===== config.mk =====
export PLATFORM = asap7
export DESIGN_NAME = countdown_timer_flat
export DESIGN_NICKNAME = d
export VERILOG_FILES = /design/src/rtl/countdown_timer_if.sv /design/src/rtl/countdown_timer.sv /design/src/flat_wrapper.sv
export SDC_FILE = /design/constraint.sdc
export NUM_CORES = 1
export LEC_CHECK = 0
export ABC_AREA = 0
export BUFFER_PORTS_ARGS = -buffer_cell BUFx4_ASAP7_75t_R
export CORE_ASPECT_RATIO = 1.25
export CORE_MARGIN = 1
export CORE_UTILIZATION = 53
export CORNER = BC
export CTS_CLUSTER_DIAMETER = 20
export DETAILED_ROUTE_END_ITERATION = 12
export PLACE_DENSITY = 0.79
export RECOVER_POWER = 100
export SETUP_SLACK_MARGIN = 2.0
export SKIP_LAST_GASP = 1
export SYNTH_ARGS = -nofsm -noshare
export SYNTH_HDL_FRONTEND = slang
export SYNTH_SLANG_ARGS = --single-unit
export TNS_END_PERCENT = 10

===== constraint.sdc =====
# times in ps, capacitances in fF
create_clock -name clk_out -period 200 [get_ports clk_out]
set_input_delay 20 -clock clk_out [delete_from_list [all_inputs] [get_ports clk_out]]
set_output_delay 20 -clock clk_out [all_outputs]
set_load 3 [all_outputs]

===== src/rtl/countdown_timer_if.sv =====
// -----------------------------------------------------------------------------
// countdown_timer_if
// Control/status bundle between the menu logic and the countdown timer.
//   start     : one-cycle pulse, load load_bcd and (re)start the countdown
//   load_bcd  : start value, two BCD digits {tens, ones}
//   pause     : level, freezes the countdown while high
//   cancel    : one-cycle pulse, abort the countdown silently
//   seconds   : {active, tens_bcd, ones_bcd} for the seven-segment driver
//   busy      : countdown running or paused
//   done      : one-cycle expiry pulse
// master = controller side, slave = timer side.
// -----------------------------------------------------------------------------
interface countdown_timer_if;
    logic       start;
    logic [7:0] load_bcd;
    logic       pause;
    logic       cancel;
    logic [8:0] seconds;
    logic       busy;
    logic       done;

    modport master (
        output start, load_bcd, pause, cancel,
        input  seconds, busy, done
    );

    modport slave (
        input  start, load_bcd, pause, cancel,
        output seconds, busy, done
    );
endinterface


===== src/rtl/countdown_timer.sv =====
// -----------------------------------------------------------------------------
// countdown_timer
// One-second BCD countdown feeding the seven-segment display driver.
//   clk_out : block clock (divided system clock)
//   reset   : asynchronous, active-low reset
//   bus     : countdown_timer_if.slave (start/load_bcd/pause/cancel in,
//             seconds/busy/done out, all outputs registered)
// Parameters:
//   TICKS_PER_SEC : clk_out cycles per decrement (2 .. 2^20)
//   PRESC_W       : prescaler width, 2^PRESC_W >= TICKS_PER_SEC
// -----------------------------------------------------------------------------
module countdown_timer #(
    parameter int TICKS_PER_SEC = 20000,
    parameter int PRESC_W       = 20
) (
    input  logic                clk_out,
    input  logic                reset,
    countdown_timer_if.slave    bus
);

    typedef enum logic [1:0] {
        ST_IDLE   = 2'd0,
        ST_RUN    = 2'd1,
        ST_PAUSE  = 2'd2,
        ST_EXPIRE = 2'd3
    } state_t;

    localparam logic [PRESC_W-1:0] TICK_LAST = PRESC_W'(TICKS_PER_SEC - 1);
    localparam logic [PRESC_W-1:0] PRESC_ONE = PRESC_W'(1);

    // Clamp a BCD digit so illegal nibbles never reach the display.
    function automatic logic [3:0] sat_digit(input logic [3:0] d);
        if (d > 4'd9) begin
            sat_digit = 4'd9;
        end else begin
            sat_digit = d;
        end
    endfunction

    // Two-digit BCD decrement; borrow turns ones 0 into 9.
    function automatic logic [7:0] bcd_dec(input logic [7:0] v);
        if (v[3:0] != 4'd0) begin
            bcd_dec = {v[7:4], v[3:0] - 4'd1};
        end else begin
            bcd_dec = {v[7:4] - 4'd1, 4'd9};
        end
    endfunction

    state_t             state_q, state_d;
    logic [PRESC_W-1:0] presc_q, presc_d;
    logic [7:0]         bcd_q,   bcd_d;
    logic               active_q, active_d;
    logic               busy_q,  busy_d;
    logic               done_q,  done_d;

    logic               tick_s;
    logic [7:0]         load_s;

    assign tick_s = (presc_q == TICK_LAST);
    assign load_s = {sat_digit(bus.load_bcd[7:4]), sat_digit(bus.load_bcd[3:0])};

    // Next-state, prescaler and value logic; priority cancel > start > pause.
    always_comb begin
        state_d  = state_q;
        presc_d  = presc_q;
        bcd_d    = bcd_q;
        active_d = active_q;

        if (bus.cancel) begin
            state_d  = ST_IDLE;
            presc_d  = '0;
            bcd_d    = 8'h00;
            active_d = 1'b0;
        end else if (bus.start) begin
            presc_d  = '0;
            active_d = 1'b1;
            if (load_s != 8'h00) begin
                state_d = ST_RUN;
                bcd_d   = load_s;
            end else begin
                state_d = ST_EXPIRE;
                bcd_d   = 8'h00;
            end
        end else begin
            case (state_q)
                ST_IDLE: begin
                    state_d = ST_IDLE;
                end
                ST_RUN: begin
                    if (tick_s) begin
                        // A tick always lands, even with pause raised.
                        presc_d = '0;
                        if (bcd_q == 8'h01) begin
                            state_d = ST_EXPIRE;
                            bcd_d   = 8'h00;
                        end else begin
                            bcd_d   = bcd_dec(bcd_q);
                            state_d = bus.pause ? ST_PAUSE : ST_RUN;
                        end
                    end else if (bus.pause) begin
                        state_d = ST_PAUSE;
                    end else begin
                        presc_d = presc_q + PRESC_ONE;
                    end
                end
                ST_PAUSE: begin
                    // Every cycle with pause low advances the prescaler; a
                    // paused count is never at TICK_LAST since that cycle ticks.
                    if (!bus.pause) begin
                        state_d = ST_RUN;
                        presc_d = presc_q + PRESC_ONE;
                    end else begin
                        state_d = ST_PAUSE;
                    end
                end
                ST_EXPIRE: begin
                    state_d  = ST_IDLE;
                    presc_d  = '0;
                    bcd_d    = 8'h00;
                    active_d = 1'b0;
                end
                default: begin
                    state_d  = ST_IDLE;
                    presc_d  = '0;
                    bcd_d    = 8'h00;
                    active_d = 1'b0;
                end
            endcase
        end

        busy_d = (state_d == ST_RUN) || (state_d == ST_PAUSE);
        done_d = (state_d == ST_EXPIRE);
    end

    // State and output registers with asynchronous clear.
    always_ff @(posedge clk_out or negedge reset) begin
        if (!reset) begin
            state_q  <= ST_IDLE;
            presc_q  <= '0;
            bcd_q    <= 8'h00;
            active_q <= 1'b0;
            busy_q   <= 1'b0;
            done_q   <= 1'b0;
        end else begin
            state_q  <= state_d;
            presc_q  <= presc_d;
            bcd_q    <= bcd_d;
            active_q <= active_d;
            busy_q   <= busy_d;
            done_q   <= done_d;
        end
    end

    assign bus.seconds = {active_q, bcd_q};
    assign bus.busy    = busy_q;
    assign bus.done    = done_q;

endmodule


===== src/flat_wrapper.sv =====
// flat-port wrapper written by rule: the top's interface ports become plain ports
module countdown_timer_flat 
#(
    parameter int TICKS_PER_SEC = 20000,
    parameter int PRESC_W       = 20
)
  (clk_out, reset, bus_start, bus_load_bcd, bus_pause, bus_cancel, bus_seconds, bus_busy, bus_done);
  countdown_timer_if bus_i ();
  input  logic clk_out;
  input  logic reset;
  input wire logic [$bits(bus_i.start)-1:0] bus_start;
  input wire logic [$bits(bus_i.load_bcd)-1:0] bus_load_bcd;
  input wire logic [$bits(bus_i.pause)-1:0] bus_pause;
  input wire logic [$bits(bus_i.cancel)-1:0] bus_cancel;
  output wire logic [$bits(bus_i.seconds)-1:0] bus_seconds;
  output wire logic [$bits(bus_i.busy)-1:0] bus_busy;
  output wire logic [$bits(bus_i.done)-1:0] bus_done;
  assign bus_i.start = bus_start;
  assign bus_i.load_bcd = bus_load_bcd;
  assign bus_i.pause = bus_pause;
  assign bus_i.cancel = bus_cancel;
  assign bus_seconds = bus_i.seconds;
  assign bus_busy = bus_i.busy;
  assign bus_done = bus_i.done;
  countdown_timer #(.TICKS_PER_SEC(TICKS_PER_SEC), .PRESC_W(PRESC_W)) u_core (.clk_out(clk_out), .reset(reset), .bus(bus_i));
endmodule

# Yosys cells after proc, flatten, opt, wreduce, memory -nomap -nowiden
# Cells that the tools add are included.
# op_classes
n_addsub,3
order_cmp,2
n_eq_ne,10
muxes,25
n_reduce_logical,10
# ops
cell,n
$mux 20,4
$pmux 20 s3,1
$mux 8,6
$add 20x1->20 const B,1
$eq 20x15->1 const B,1
$pmux 8 s2,1
$mux 2,7
$eq 2x2->1 const B,4
$eq 8x1->1 const B,1
$gt 4x4->1 const B,2
$mux 4,2
$reduce_bool 4->1,2
$reduce_bool 8->1,1
$sub 4x1->4 const B,2
$pmux 2 s3,1
$ne 5x4->1 const B,1
$reduce_bool 5->1,1
$eq 2x1->1 const B,2
$ne 4x3->1 const B,1
$mux 1,3
$reduce_and 3->1,1
$reduce_bool 3->1,1
$logic_not 2->1,1
$reduce_and 2->1,1
2 further kinds,2
# word_totals
ff_bits,33
input_bits,13
output_inout_bits,11

# Longest topological paths before layout
# Gate-level depths: netlist of the first run.
# logic_depth
word_depth,8
mapped_depth,9
ltp_nobuf,5

# Worst setup path before layout of the first run
# Ideal clock, no wire load.
# synth_timing
kind,register -> register
startpoint,register u_core.presc_q[12]
endpoint,register u_core.presc_q[19]
setup_ps,14.8
t_arrival_ps,189.0
setup_slack_ps,-3.8
path_stages_with_launch,6
cell_sequence,DFFASRHQNx1 > OR4x1 > OR3x1 > OR5x1 > OAI21x1 > AND3x2
# synth_via
elab_chain_len,6
# synth_rtl
element,line_no,source
start: declaration,countdown_timer.sv:50,"logic [PRESC_W-1:0] presc_q, presc_d;"
start signal: assignment,countdown_timer.sv:146,presc_q <= presc_d;
$add 20x1->20,"countdown_timer.sv:103, countdown_timer.sv:111",
$mux 20,"countdown_timer.sv:100, countdown_timer.sv:109",
$mux 20,countdown_timer.sv:90,if (tick_s) begin
$pmux 20 s3 (*),countdown_timer.sv:85,case (state_q)
$mux 20 (*),countdown_timer.sv:74,end else if (bus.start) begin
$mux 20 (*),countdown_timer.sv:69,if (bus.cancel) begin
# Mark *: on every way between the ends. The rest lies on a longest branch, timed or not.
# A chain may end at the register's enable or synchronous reset.

# Worst setup path after layout of the first run
# layout_timing
startpoint,register u_core.presc_q[9]
endpoint,register u_core.presc_q[19]
# The elaborated chain is that of the path after synthesis.

==> results of run 1 <==
==> state kept, by name, indices dropped and copies added, names as in the netlist <==
name / flops
u_core.bus.done: 1
u_core.bus.busy: 1
u_core.presc_q: 20
u_core.active_q: 1
u_core.state_q: 2
u_core.bcd_q: 8
==> tightest hold or removal path: cells and delay by family <==
family / cells / cell delay [ps]
compound gates: 2 / 21
buf+inv: 1 / 16
==> per-stage QoR <==
step | worst slack [ps] | util [%]
6_report | 3.056 | 70.05
5_1_grt | -1.094 | 70.05
4_1_cts | 1.673 | 69.81
3_5_place_dp | 3.972 | 67.98
3_3_place_gp | 6.213 | 67.98
2_1_floorplan | -0.7722 | -
==> routing by layer <==
| metal | up-vias | part of all wire (%) | track usage (%) |
|---|---|---|---|
| M7 | - | 0 | 0 |
| M6 | 0 | 0 | 0 |
| M5 | 0 | 1.6 | 1.944 |
| M4 | 14 | 7.5 | 2.207 |
| M3 | 117 | 55 | 18.05 |
| M2 | 1284 | 35 | 16.21 |
| M1 | 894 | - | - |
==> cell usage after synthesis, types with 2 or more instances <==
library cell | number | area share (%)
AO22x1 | 2 | 0.87
NAND2x1 | 11 | 3.2
BUFx2 | 2 | 0.48
OA21x2 | 7 | 2.4
XNOR2x2 | 2 | 1.1
AND2x2 | 7 | 2.0
AO21x1 | 6 | 1.7
OR3x1 | 10 | 2.9
XOR2x2 | 4 | 2.1
DFFASRHQNx1 | 33 | 42
NAND3x1 | 2 | 1.1
AND3x2 | 2 | 0.68
AND3x1 | 13 | 3.8
OR2x2 | 7 | 2.0
NOR2x1 | 5 | 1.5
BUFx6f | 5 | 2.4
AO221x1 | 3 | 1.5
AND4x1 | 8 | 2.7
OA211x2 | 8 | 3.1
OR4x1 | 6 | 2.0
OAI21x1 | 15 | 5.8
OR5x1 | 6 | 2.3
INVx1 | 23 | 3.3
AO32x1 | 6 | 2.3
BUFx3 | 2 | 0.58
==> worst paths after layout <==
kind | slack, ps | to | start | depth (start not counted)
setup / recovery | 3 | u_core.presc_q[19] | u_core.presc_q[9] | 5
hold / removal | 7 | u_core.bcd_q[1] | bus_load_bcd[3] | 3
setup reg to reg | 3 | u_core.presc_q[19] | u_core.presc_q[9] | 5
hold reg to reg | 48 | u_core.active_q | u_core.active_q | 2
max in group asynchronous | 153 | u_core.state_q[1] | reset | 3
min in group asynchronous | 18 | u_core.bcd_q[6] | reset | 3
==> power breakdown <==
part | switching, mW | internal (mW) | total [mW]
Sequential | 0.00618 | 0.157 | 0.164
Combinational | 0.0625 | 0.0536 | 0.116
Clock | 0.0841 | 0.107 | 0.191
==> cell type report <==
type / count / area (µm²)
fillers: 304 / 16.24
flip-flops and latches: 33 / 12.51
multi-input cells: 141 / 15.24
well taps: 60 / 1.750
repair buffers: 56 / 5.147
clock buffers: 8 / 0.9040
inverters: 23 / 1.006
tie cells: 33 / 1.443
==> logic make-up (layout without fill, tap and decap cells) <==
kind of cell	after synthesis	in the layout	synth area share (%)
other cells	1	33	0.1451
simple gates	81	81	26.08
buf+inv	34	87	8.079
xor+xnor	6	6	3.193
flops	33	33	41.51
compound gates	54	54	21.00
==> repair_timing <==
action / CTS / global route
gates cloned: 0 / 0
setup buffers: 0 / 1
gates resized for setup: 1 / 0
hold endpoints to repair: 33 / 3
endpoints found under the setup margin: 6 / 11
pin swaps: 0 / 2
hold buffers: 1 / 2
==> metrics, run 1 <==
Fin. Hold Viols 0; outcome complete, no violations; Cell Pwr Density around 12,000 nW/µm²; fmax 5.078 GHz; placed cell area roughly 37 µm²; Synth cell types 39; Post-Syn Area per Cell 0.1442 µm²; crit end category register; Synth Flop Type DFFASRHQNx1; Worst VDD drop 3.070 mV; Port-buffer cells 23; per-cell routed wire length 1.616 µm; Global Route Usage Sum under 10%; Hold WS 6.813 ps; WL M3 317 µm; total power about 470 µW; Tmin final 196.9 ps; Cells after DPL 342; Vias/cell 6.523; critical path's top delay family simple AND/OR/NAND/NOR gates; Syn Inst Count 209; MaxCap Viol Count 0; IO Pins 24; Diodes inserted 0; global-route wire length before repair 950 µm; Nets 306; clock skew 4.002 ps; Clock Pin Slew Worst Setup and Hold Paths 23 ps; vias in the first global route 2,117; M2 WL between 200 and 250 µm; Routed WL around 570 µm; # rows 30; sum of negative setup slack 0 ps; WP data required 224 ps; CTS tree built; Final Slew Violations 0; Worst-Skew Late Latency 38 ps; worst-path fanout max 4; Post-synth ARST share 100.0%; drt first pass iters 4; Period Utilization, post-route 98.47%; CP cell instances OR4x1 -> OR3x2 -> OR5x1 -> OAI21x1 -> AND3x2; Synth warnings 1; WP buf/inv 0; # clock sinks 33; Crit Path Category reg -> reg; Detail Route Antenna Nets 0; M4 wire length 43 µm; leak pwr 20.87 nW; CTS root buf BUFx2; Placer Congestion 0.5503; Non-Filler Instances 354; Mapped Area 30.14 µm²; CORE AREA about 54 µm²; grt total ovfl 0; register area share after synthesis about two fifths; startpoint types register; total number of vias 2,309; flops & latches, synth 33; WP data arrival 221 ps; Syn-to-layout area delta 26.08%; initial core utilization 55.56%; Max Root-Sink Buffers 2; Die ar. 91.20 µm²; setup violators final 0; H-tree Lvls 2; highest cell delay on the worst timing path approximately 48 ps; RSZ-0062 raised after global routing yes; slew margin rel. roughly 65%; share of layout cells above drive strength 1 37.07%; CTS Buf Count 5; largest net degree at the start of global routing 34; Finished Cell Area about 38 µm²; initial DRC count 41; DRC Markers 0; Slowest cell on crit path DFFASRHQNx1; Worst Tran Pin Value 113.1 ps; Hold Crit Class in -> reg; Die Wd 8.744 µm; most frequent cells in the layout DFFASRHQNx1, TIEHIx1, BUFx3; HPWL Detailed 434.7 µm; Die Ht 10.43 µm
Note: power is estimated with default switching activity, not from simulation.
==> inputs of run 2 (changes only) <==
--- a/config.mk
+++ b/config.mk
@@ -7,7 +7,6 @@
 export LEC_CHECK = 0
 export ABC_AREA = 0
 export BUFFER_PORTS_ARGS = -buffer_cell BUFx4_ASAP7_75t_R
-export CORE_ASPECT_RATIO = 1.25
 export CORE_MARGIN = 1
 export CORE_UTILIZATION = 53
 export CORNER = BC
==> run 2 against run 1 <==
Compared with the run above: sequential share of layout area increased by 0.19 points; combinational power about the same; sequential cell count unchanged; global-route usage increased by 0.25 points; critical path depth increased by 1; worst hold slack got worse by 1.3 ps; critical path type unchanged; critical endpoint is now u_core.bcd_q[7]; largest power group is now sequential cells; highest routed layer unchanged.
==> metrics, run 2 (synthesis gave the netlist of run 1 again) <==
outcome complete, no violations; Nets 309 (+0.98%); Port-buffer cells 23 (unchanged); Period Utilization, post-route 98.14% (-0.33 points); filler instances 278 (-8.6%); per-cell routed wire length 1.666 µm (+3.1%); clock skew 3.261 ps (-0.7409 ps); Worst-Skew Late Latency 38 ps (about the same); Diodes inserted 0 (unchanged); reg-to-reg startpoint u_core.presc_q[6]; launch point of the worst path u_core.presc_q[6]; startpoint types register; Fin. Hold Viols 0 (unchanged); Die Ht 9.540 µm (-8.5%); slew margin rel. 65.68% (+1.0 points); critical path's top delay family simple AND/OR/NAND/NOR gates; WP data required 234 ps (+10 ps); DRC Markers 0 (unchanged); Crit Path Category reg -> reg; WP data arrival 230 ps (+9 ps); Tmin final 196.3 ps (-0.6664 ps); Vias/cell 6.791 (+4.1%); IO Pins 24 (unchanged); Hold Crit Class in -> reg; vias in the first global route 2,107 (-0.47%); crit end category register; Detail Route Antenna Nets 0 (unchanged); largest net degree at the start of global routing 34 (unchanged); reg2reg end u_core.bcd_q[7]; MaxCap Viol Count 0 (unchanged); CP cell instances AND4x1 -> NAND3x1 -> OR4x1 -> BUFx3 -> AO221x1 -> AO32x1; share of layout cells above drive strength 1 37.16% (+0.087 points); M4 wire length 54 µm (+26%); WL M3 289 µm (-8.8%); grt total ovfl 0 (unchanged); Final Slew Violations 0 (unchanged); total number of vias 2,377 (+2.9%); CTS root buf BUFx2; Die ar. 91.01 µm² (-0.21%); Max Root-Sink Buffers 2 (unchanged); Reg2Reg Setup Slack 4 ps (about the same); RSZ-0062 raised after global routing yes; # clock sinks 33 (unchanged); critical path depth in cells 6 (+1); Clock Pin Slew Worst Setup and Hold Paths 23 ps (about the same); Routed WL 583 µm (+1.9%); most frequent cells in the layout DFFASRHQNx1, TIEHIx1, BUFx3; drt first pass iters 4 (unchanged); Slowest cell on crit path DFFASRHQNx1; max FFs per register 20 (unchanged); Cells after DPL 337 (-1.5%); Syn-to-layout area delta 25.35%; CORE AREA 54.72 µm² (+0.89%); CP endpoint u_core.bcd_q[7]; Die Wd 9.540 µm (+9.1%); top flop regs u_core.presc_q: 20 flops, u_core.bcd_q: 8 flops, u_core.state_q: 2 flops; initial core utilization 55.08% (-0.49 points); HPWL Detailed 441.7 µm (+1.6%); Finished Cell Area 37.78 µm² (-0.58%); worst-path fanout max 6 (+2); Worst Tran Pin Value 109.8 ps (-3.317 ps); WP buf/inv 1 (+1); most flop-heavy register u_core.presc_q; Worst VDD drop 2.852 mV (-7.1%); Placer Congestion 0.5907 (+7.3%); leak pwr 20.67 nW (-0.95%); Cell Pwr Density 11,320 nW/µm² (-8.7%); initial DRC count 41 (unchanged); H-tree Lvls 2 (unchanged); CTS tree built; # rows 27 (-10%); setup violators final 0 (unchanged); highest cell delay on the worst timing path 51 ps (+3 ps); global-route wire length before repair 944 µm (-0.63%); placed cell area 36.73 µm² (-0.40%); Global Route Usage Sum 8.206% (+0.25 points); FF-to-FF path depth 6 (+1); M2 WL 221 µm (+10%); CTS Buf Count 5 (unchanged); fmax 5.095 GHz (+0.34%); Non-Filler Instances 350 (-1.1%); total power 427.5 µW (-9.2%)
[run 2: final cells by class]
type / instances / area, µm² / share of cell area (%)
clock buffer: 6 / 0.5395 / 1.428
clock inverter: 1 / 0.08748 / 0.2316
inverter: 23 / 1.006 / 2.663
multi-input combinational: 141 / 15.22 / 40.29
sequential: 33 / 12.51 / 33.11
tap: 54 / 1.575 / 4.168
tie: 33 / 1.443 / 3.821
timing repair buffer: 59 / 5.395 / 14.28
[run 2: worst min-delay path by stage]
stage | start | to | slack [ps] | depth (start not counted)
floorplan | reset | u_core.active_q | 3 | 0
global placement | reset | u_core.bcd_q[0] | 32 | 1
detailed placement | reset | u_core.active_q | 32 | 1
CTS | reset | u_core.active_q | 1 | 2
global route | bus_load_bcd[3] | u_core.bcd_q[1] | 3 | 3
finish | bus_load_bcd[3] | u_core.bcd_q[1] | 6 | 3
[run 2: layer usage]
metal | vias to the layer above | part of all wire [%] | GRT usage, %
M1 | 899 | - | -
M2 | 1283 | 38 | 19.17
M3 | 173 | 50 | 16.34
M4 | 22 | 9.3 | 1.791
M5 | 0 | 2.9 | 2.735
M6 | 0 | 0 | 0
M7 | - | 0 | 0
[run 2: power by group]
group          switching, mW  internal, mW  leakage [nW]  total [mW]
Sequential           0.00591         0.157          3.38       0.163
Combinational         0.0637        0.0554          16.9       0.119
Clock                 0.0859        0.0594         0.435       0.145
[run 2: what timing repair did]
item,CTS,global route
hold buffers,1,2
setup buffers,0,3
endpoints found under the setup margin,0,10
endpoints found under the hold margin,33,6
resized for setup,0,3
[run 2: through the flow]
stage	hold WS [ps]	setup TNS [ps]	worst slack, ps	utilization (%)
detailed placement	31.57	0	8.273	67.12
global placement	31.92	0	10.06	67.12
CTS	1.407	0	4.207	68.40
global route	2.700	0	0.1529	69.04
finish	5.552	0	3.722	69.04
floorplan	3.097	-2.144	-0.7722	-
[run 2: worst register-to-register path: cells and delay by family, from the launching register on]
kind                   cells  stage delay (ps)
and+or+nand+nor            3               76
AOI/OAI and AO/OA          2               43
DFF                        1               51
buffers and inverters      1               22
==> inputs of run 3 (changes only) <==
--- a/config.mk
+++ b/config.mk
@@ -12,7 +12,7 @@
 export CORNER = BC
 export CTS_CLUSTER_DIAMETER = 20
 export DETAILED_ROUTE_END_ITERATION = 12
-export PLACE_DENSITY = 0.79
+export PLACE_DENSITY = 0.76
 export RECOVER_POWER = 100
 export SETUP_SLACK_MARGIN = 2.0
 export SKIP_LAST_GASP = 1
==> run 3 against run 2 <==
Compared with the run above: die area did not move; critical path depth did not move; wire length fell by 0.51%; first-iteration DRC count fell by 24%; sequential share of layout area fell by 0.55 points; register-to-register slack barely moved; global-route usage fell by 0.19 points; core utilization rose by 1.2 points; fmax rose by 0.19%; sequential power barely moved; via count did not move.
==> metrics, run 3 (synthesis gave the netlist of run 1 again) <==
outcome complete, no violations; M2 WL 209 µm (-5.4%); crit end category register; switching share of total power 33.83% (-2.5 points); startpoint types register; PnR worst setup slack 4.103 ps (+0.3808 ps); fmax 5.105 GHz (+0.19%); Placer Congestion 0.5631 (-4.7%); Vias/cell 6.696 (-1.4%); global-route wire length before repair 937 µm (-0.74%); filler instances 319 (+15%); Detail Route Antenna Nets 0 (unchanged); MaxCap Viol Count 0 (unchanged); total number of vias 2,377 (unchanged); per-cell routed wire length 1.634 µm (-1.9%); CTS Buf Count 5 (unchanged); Cell Pwr Density 12,430 nW/µm² (+9.8%); vias in the first global route 2,146 (+1.9%); Worst-Skew Late Latency 39 ps (about the same); max FFs per register 20 (unchanged); H-tree Lvls 2 (unchanged); Clock Pin Slew Worst Setup and Hold Paths 27 ps (+4 ps); Die ar. 91.01 µm² (unchanged); WP data required 235 ps (about the same); drt first pass iters 4 (unchanged); Syn-to-layout area delta 27.48%; CP cell instances OR2x2 -> OR3x1 -> OR4x1 -> BUFx3 -> AO221x1 -> AO32x1; Final Slew Violations 0 (unchanged); Global Route Usage Sum 8.018% (-0.19 points); Port-buffer cells 23 (unchanged); highest cell delay on the worst timing path 48 ps (-4 ps); RSZ-0062 raised after global routing yes; CTS root buf BUFx2; most flop-heavy register u_core.presc_q; Slowest cell on crit path DFFASRHQNx1; Worst VDD drop 3.729 mV (+31%); Hold WS 4.887 ps (-0.6654 ps); sum of negative setup slack 0 ps (unchanged); # rows 27 (unchanged); largest net degree at the start of global routing 34 (unchanged); leak pwr 21.73 nW (+5.1%); Finished Cell Area 38.42 µm² (+1.7%); Crit Path Category reg -> reg; WP data arrival 231 ps (about the same); DRC Markers 0 (unchanged); setup violators final 0 (unchanged); register share of total power 34.3% (-3.9 points); WL M3 295 µm (+2.1%); Comb power frac 24.4% (-3.5 points); HPWL Detailed 425 µm (-3.8%); worst-path fanout max 6 (unchanged); top flop regs u_core.presc_q: 20 flops, u_core.bcd_q: 8 flops, u_core.state_q: 2 flops; M4 wire length 58 µm (+7.4%); Reg2Reg Setup Slack 4 ps (about the same); share of layout cells above drive strength 1 38.21% (+1.0 points); Worst Tran Pin Value 108.5 ps (-1.265 ps); clock skew 4.294 ps (+1.033 ps); Hold Crit Class in -> reg; initial core utilization 55.08% (unchanged); Period Utilization, post-route 97.95% (-0.19 points); most frequent cells in the layout DFFASRHQNx1, TIEHIx1, BUFx3; Routed WL 580 µm (-0.51%); CTS tree built; pre-CTS setup slack 4.269 ps (-4.004 ps); CORE AREA 54.72 µm² (unchanged); Fin. Hold Viols 0 (unchanged); Die Ht 9.540 µm (unchanged); Diodes inserted 0 (unchanged); clock share of power 41.3% (+7.3 points); # clock sinks 33 (unchanged); Tmin final 195.9 ps (-0.3808 ps); placed cell area 36.52 µm² (-0.56%); Max Root-Sink Buffers 2 (unchanged); grt total ovfl 0 (unchanged); net switching power 161.5 µW (+3.9%); Die Wd 9.540 µm (unchanged); total power 477.4 µW (+12%); PostCTS Resize Cnt 0 (unchanged); IO Pins 24 (unchanged); Pint 315.8 µW (+16%); slew margin rel. 66.08% (+0.40 points); Nets 313 (+1.3%); initial DRC count 31 (-24%)
## run 3: changes by cell type in the layout (fill, tap and decap cells not counted)
cell	before	now
BUFx12	0	2
BUFx3	26	30
BUFx8	1	0
## run 3: per-layer routing
layer  global-route usage, %  vias up  part of all wire [%]
M2                     17.88     1300                    36
M3                     16.41      155                    51
M4                     2.067       14                    10
M6                         0        0                     0
M5                     2.687        0                   2.8
M7                         0        -                     0
M1                         -      908                     -
## run 3: per-stage QoR
stage / cells / util, %
after global placement: 334 / 66.75
final: 355 / 70.21
after CTS: 344 / 68.72
after detailed placement: 334 / 66.75
after floorplan: 241 / -
after global routing: 355 / 70.21
## run 3: repair_timing
item,CTS,global route
hold buffers,1,2
setup buffers,1,7
endpoints found under the hold margin,33,6
endpoints found under the setup margin,1,6
cloned,0,2
pin swaps,1,2
## run 3: cell type report
type	instances	area [µm²]	share of cell area [%]
Timing Repair Buffer	63	5.745	14.95
Multi-Input combinational cell	141	15.22	39.62
Inverter	23	1.006	2.619
Clock buffer	7	0.8311	2.163
Clock inverter	1	0.08748	0.2277
Tap cell	54	1.575	4.099
Tie cell	33	1.443	3.757
Sequential cell	33	12.51	32.56
## run 3: power groups by stage
stage                     logic, mW  registers, mW  clock network [mW]
after floorplan              0.0804          0.169                   0
after global placement        0.116          0.169                   0
after detailed placement      0.116          0.169                   0
after CTS                     0.117          0.164               0.196
after global routing          0.122          0.164               0.203
final                         0.116          0.164               0.197
## run 3: path summary, 6_finish.rpt
path,start,endpoint,cells after the start
setup / recovery,u_core.presc_q[4],u_core.bcd_q[7],6
hold / removal,bus_load_bcd[3],u_core.bcd_q[1],3
hold reg to reg,u_core.active_q,u_core.active_q,2
min in group asynchronous,reset,u_core.presc_q[3],3
setup reg to reg,u_core.presc_q[4],u_core.bcd_q[7],6
max in group asynchronous,reset,u_core.state_q[0],3
## run 3: critical path: cells and delay by family (launching register included)
| family | cells | cell delay (ps) |
|---|---|---|
| AO/OA/AOI/OAI | 2 | 44 |
| buffers and inverters | 1 | 20 |
| AND/OR/NAND/NOR | 3 | 79 |
| flip-flops | 1 | 48 |
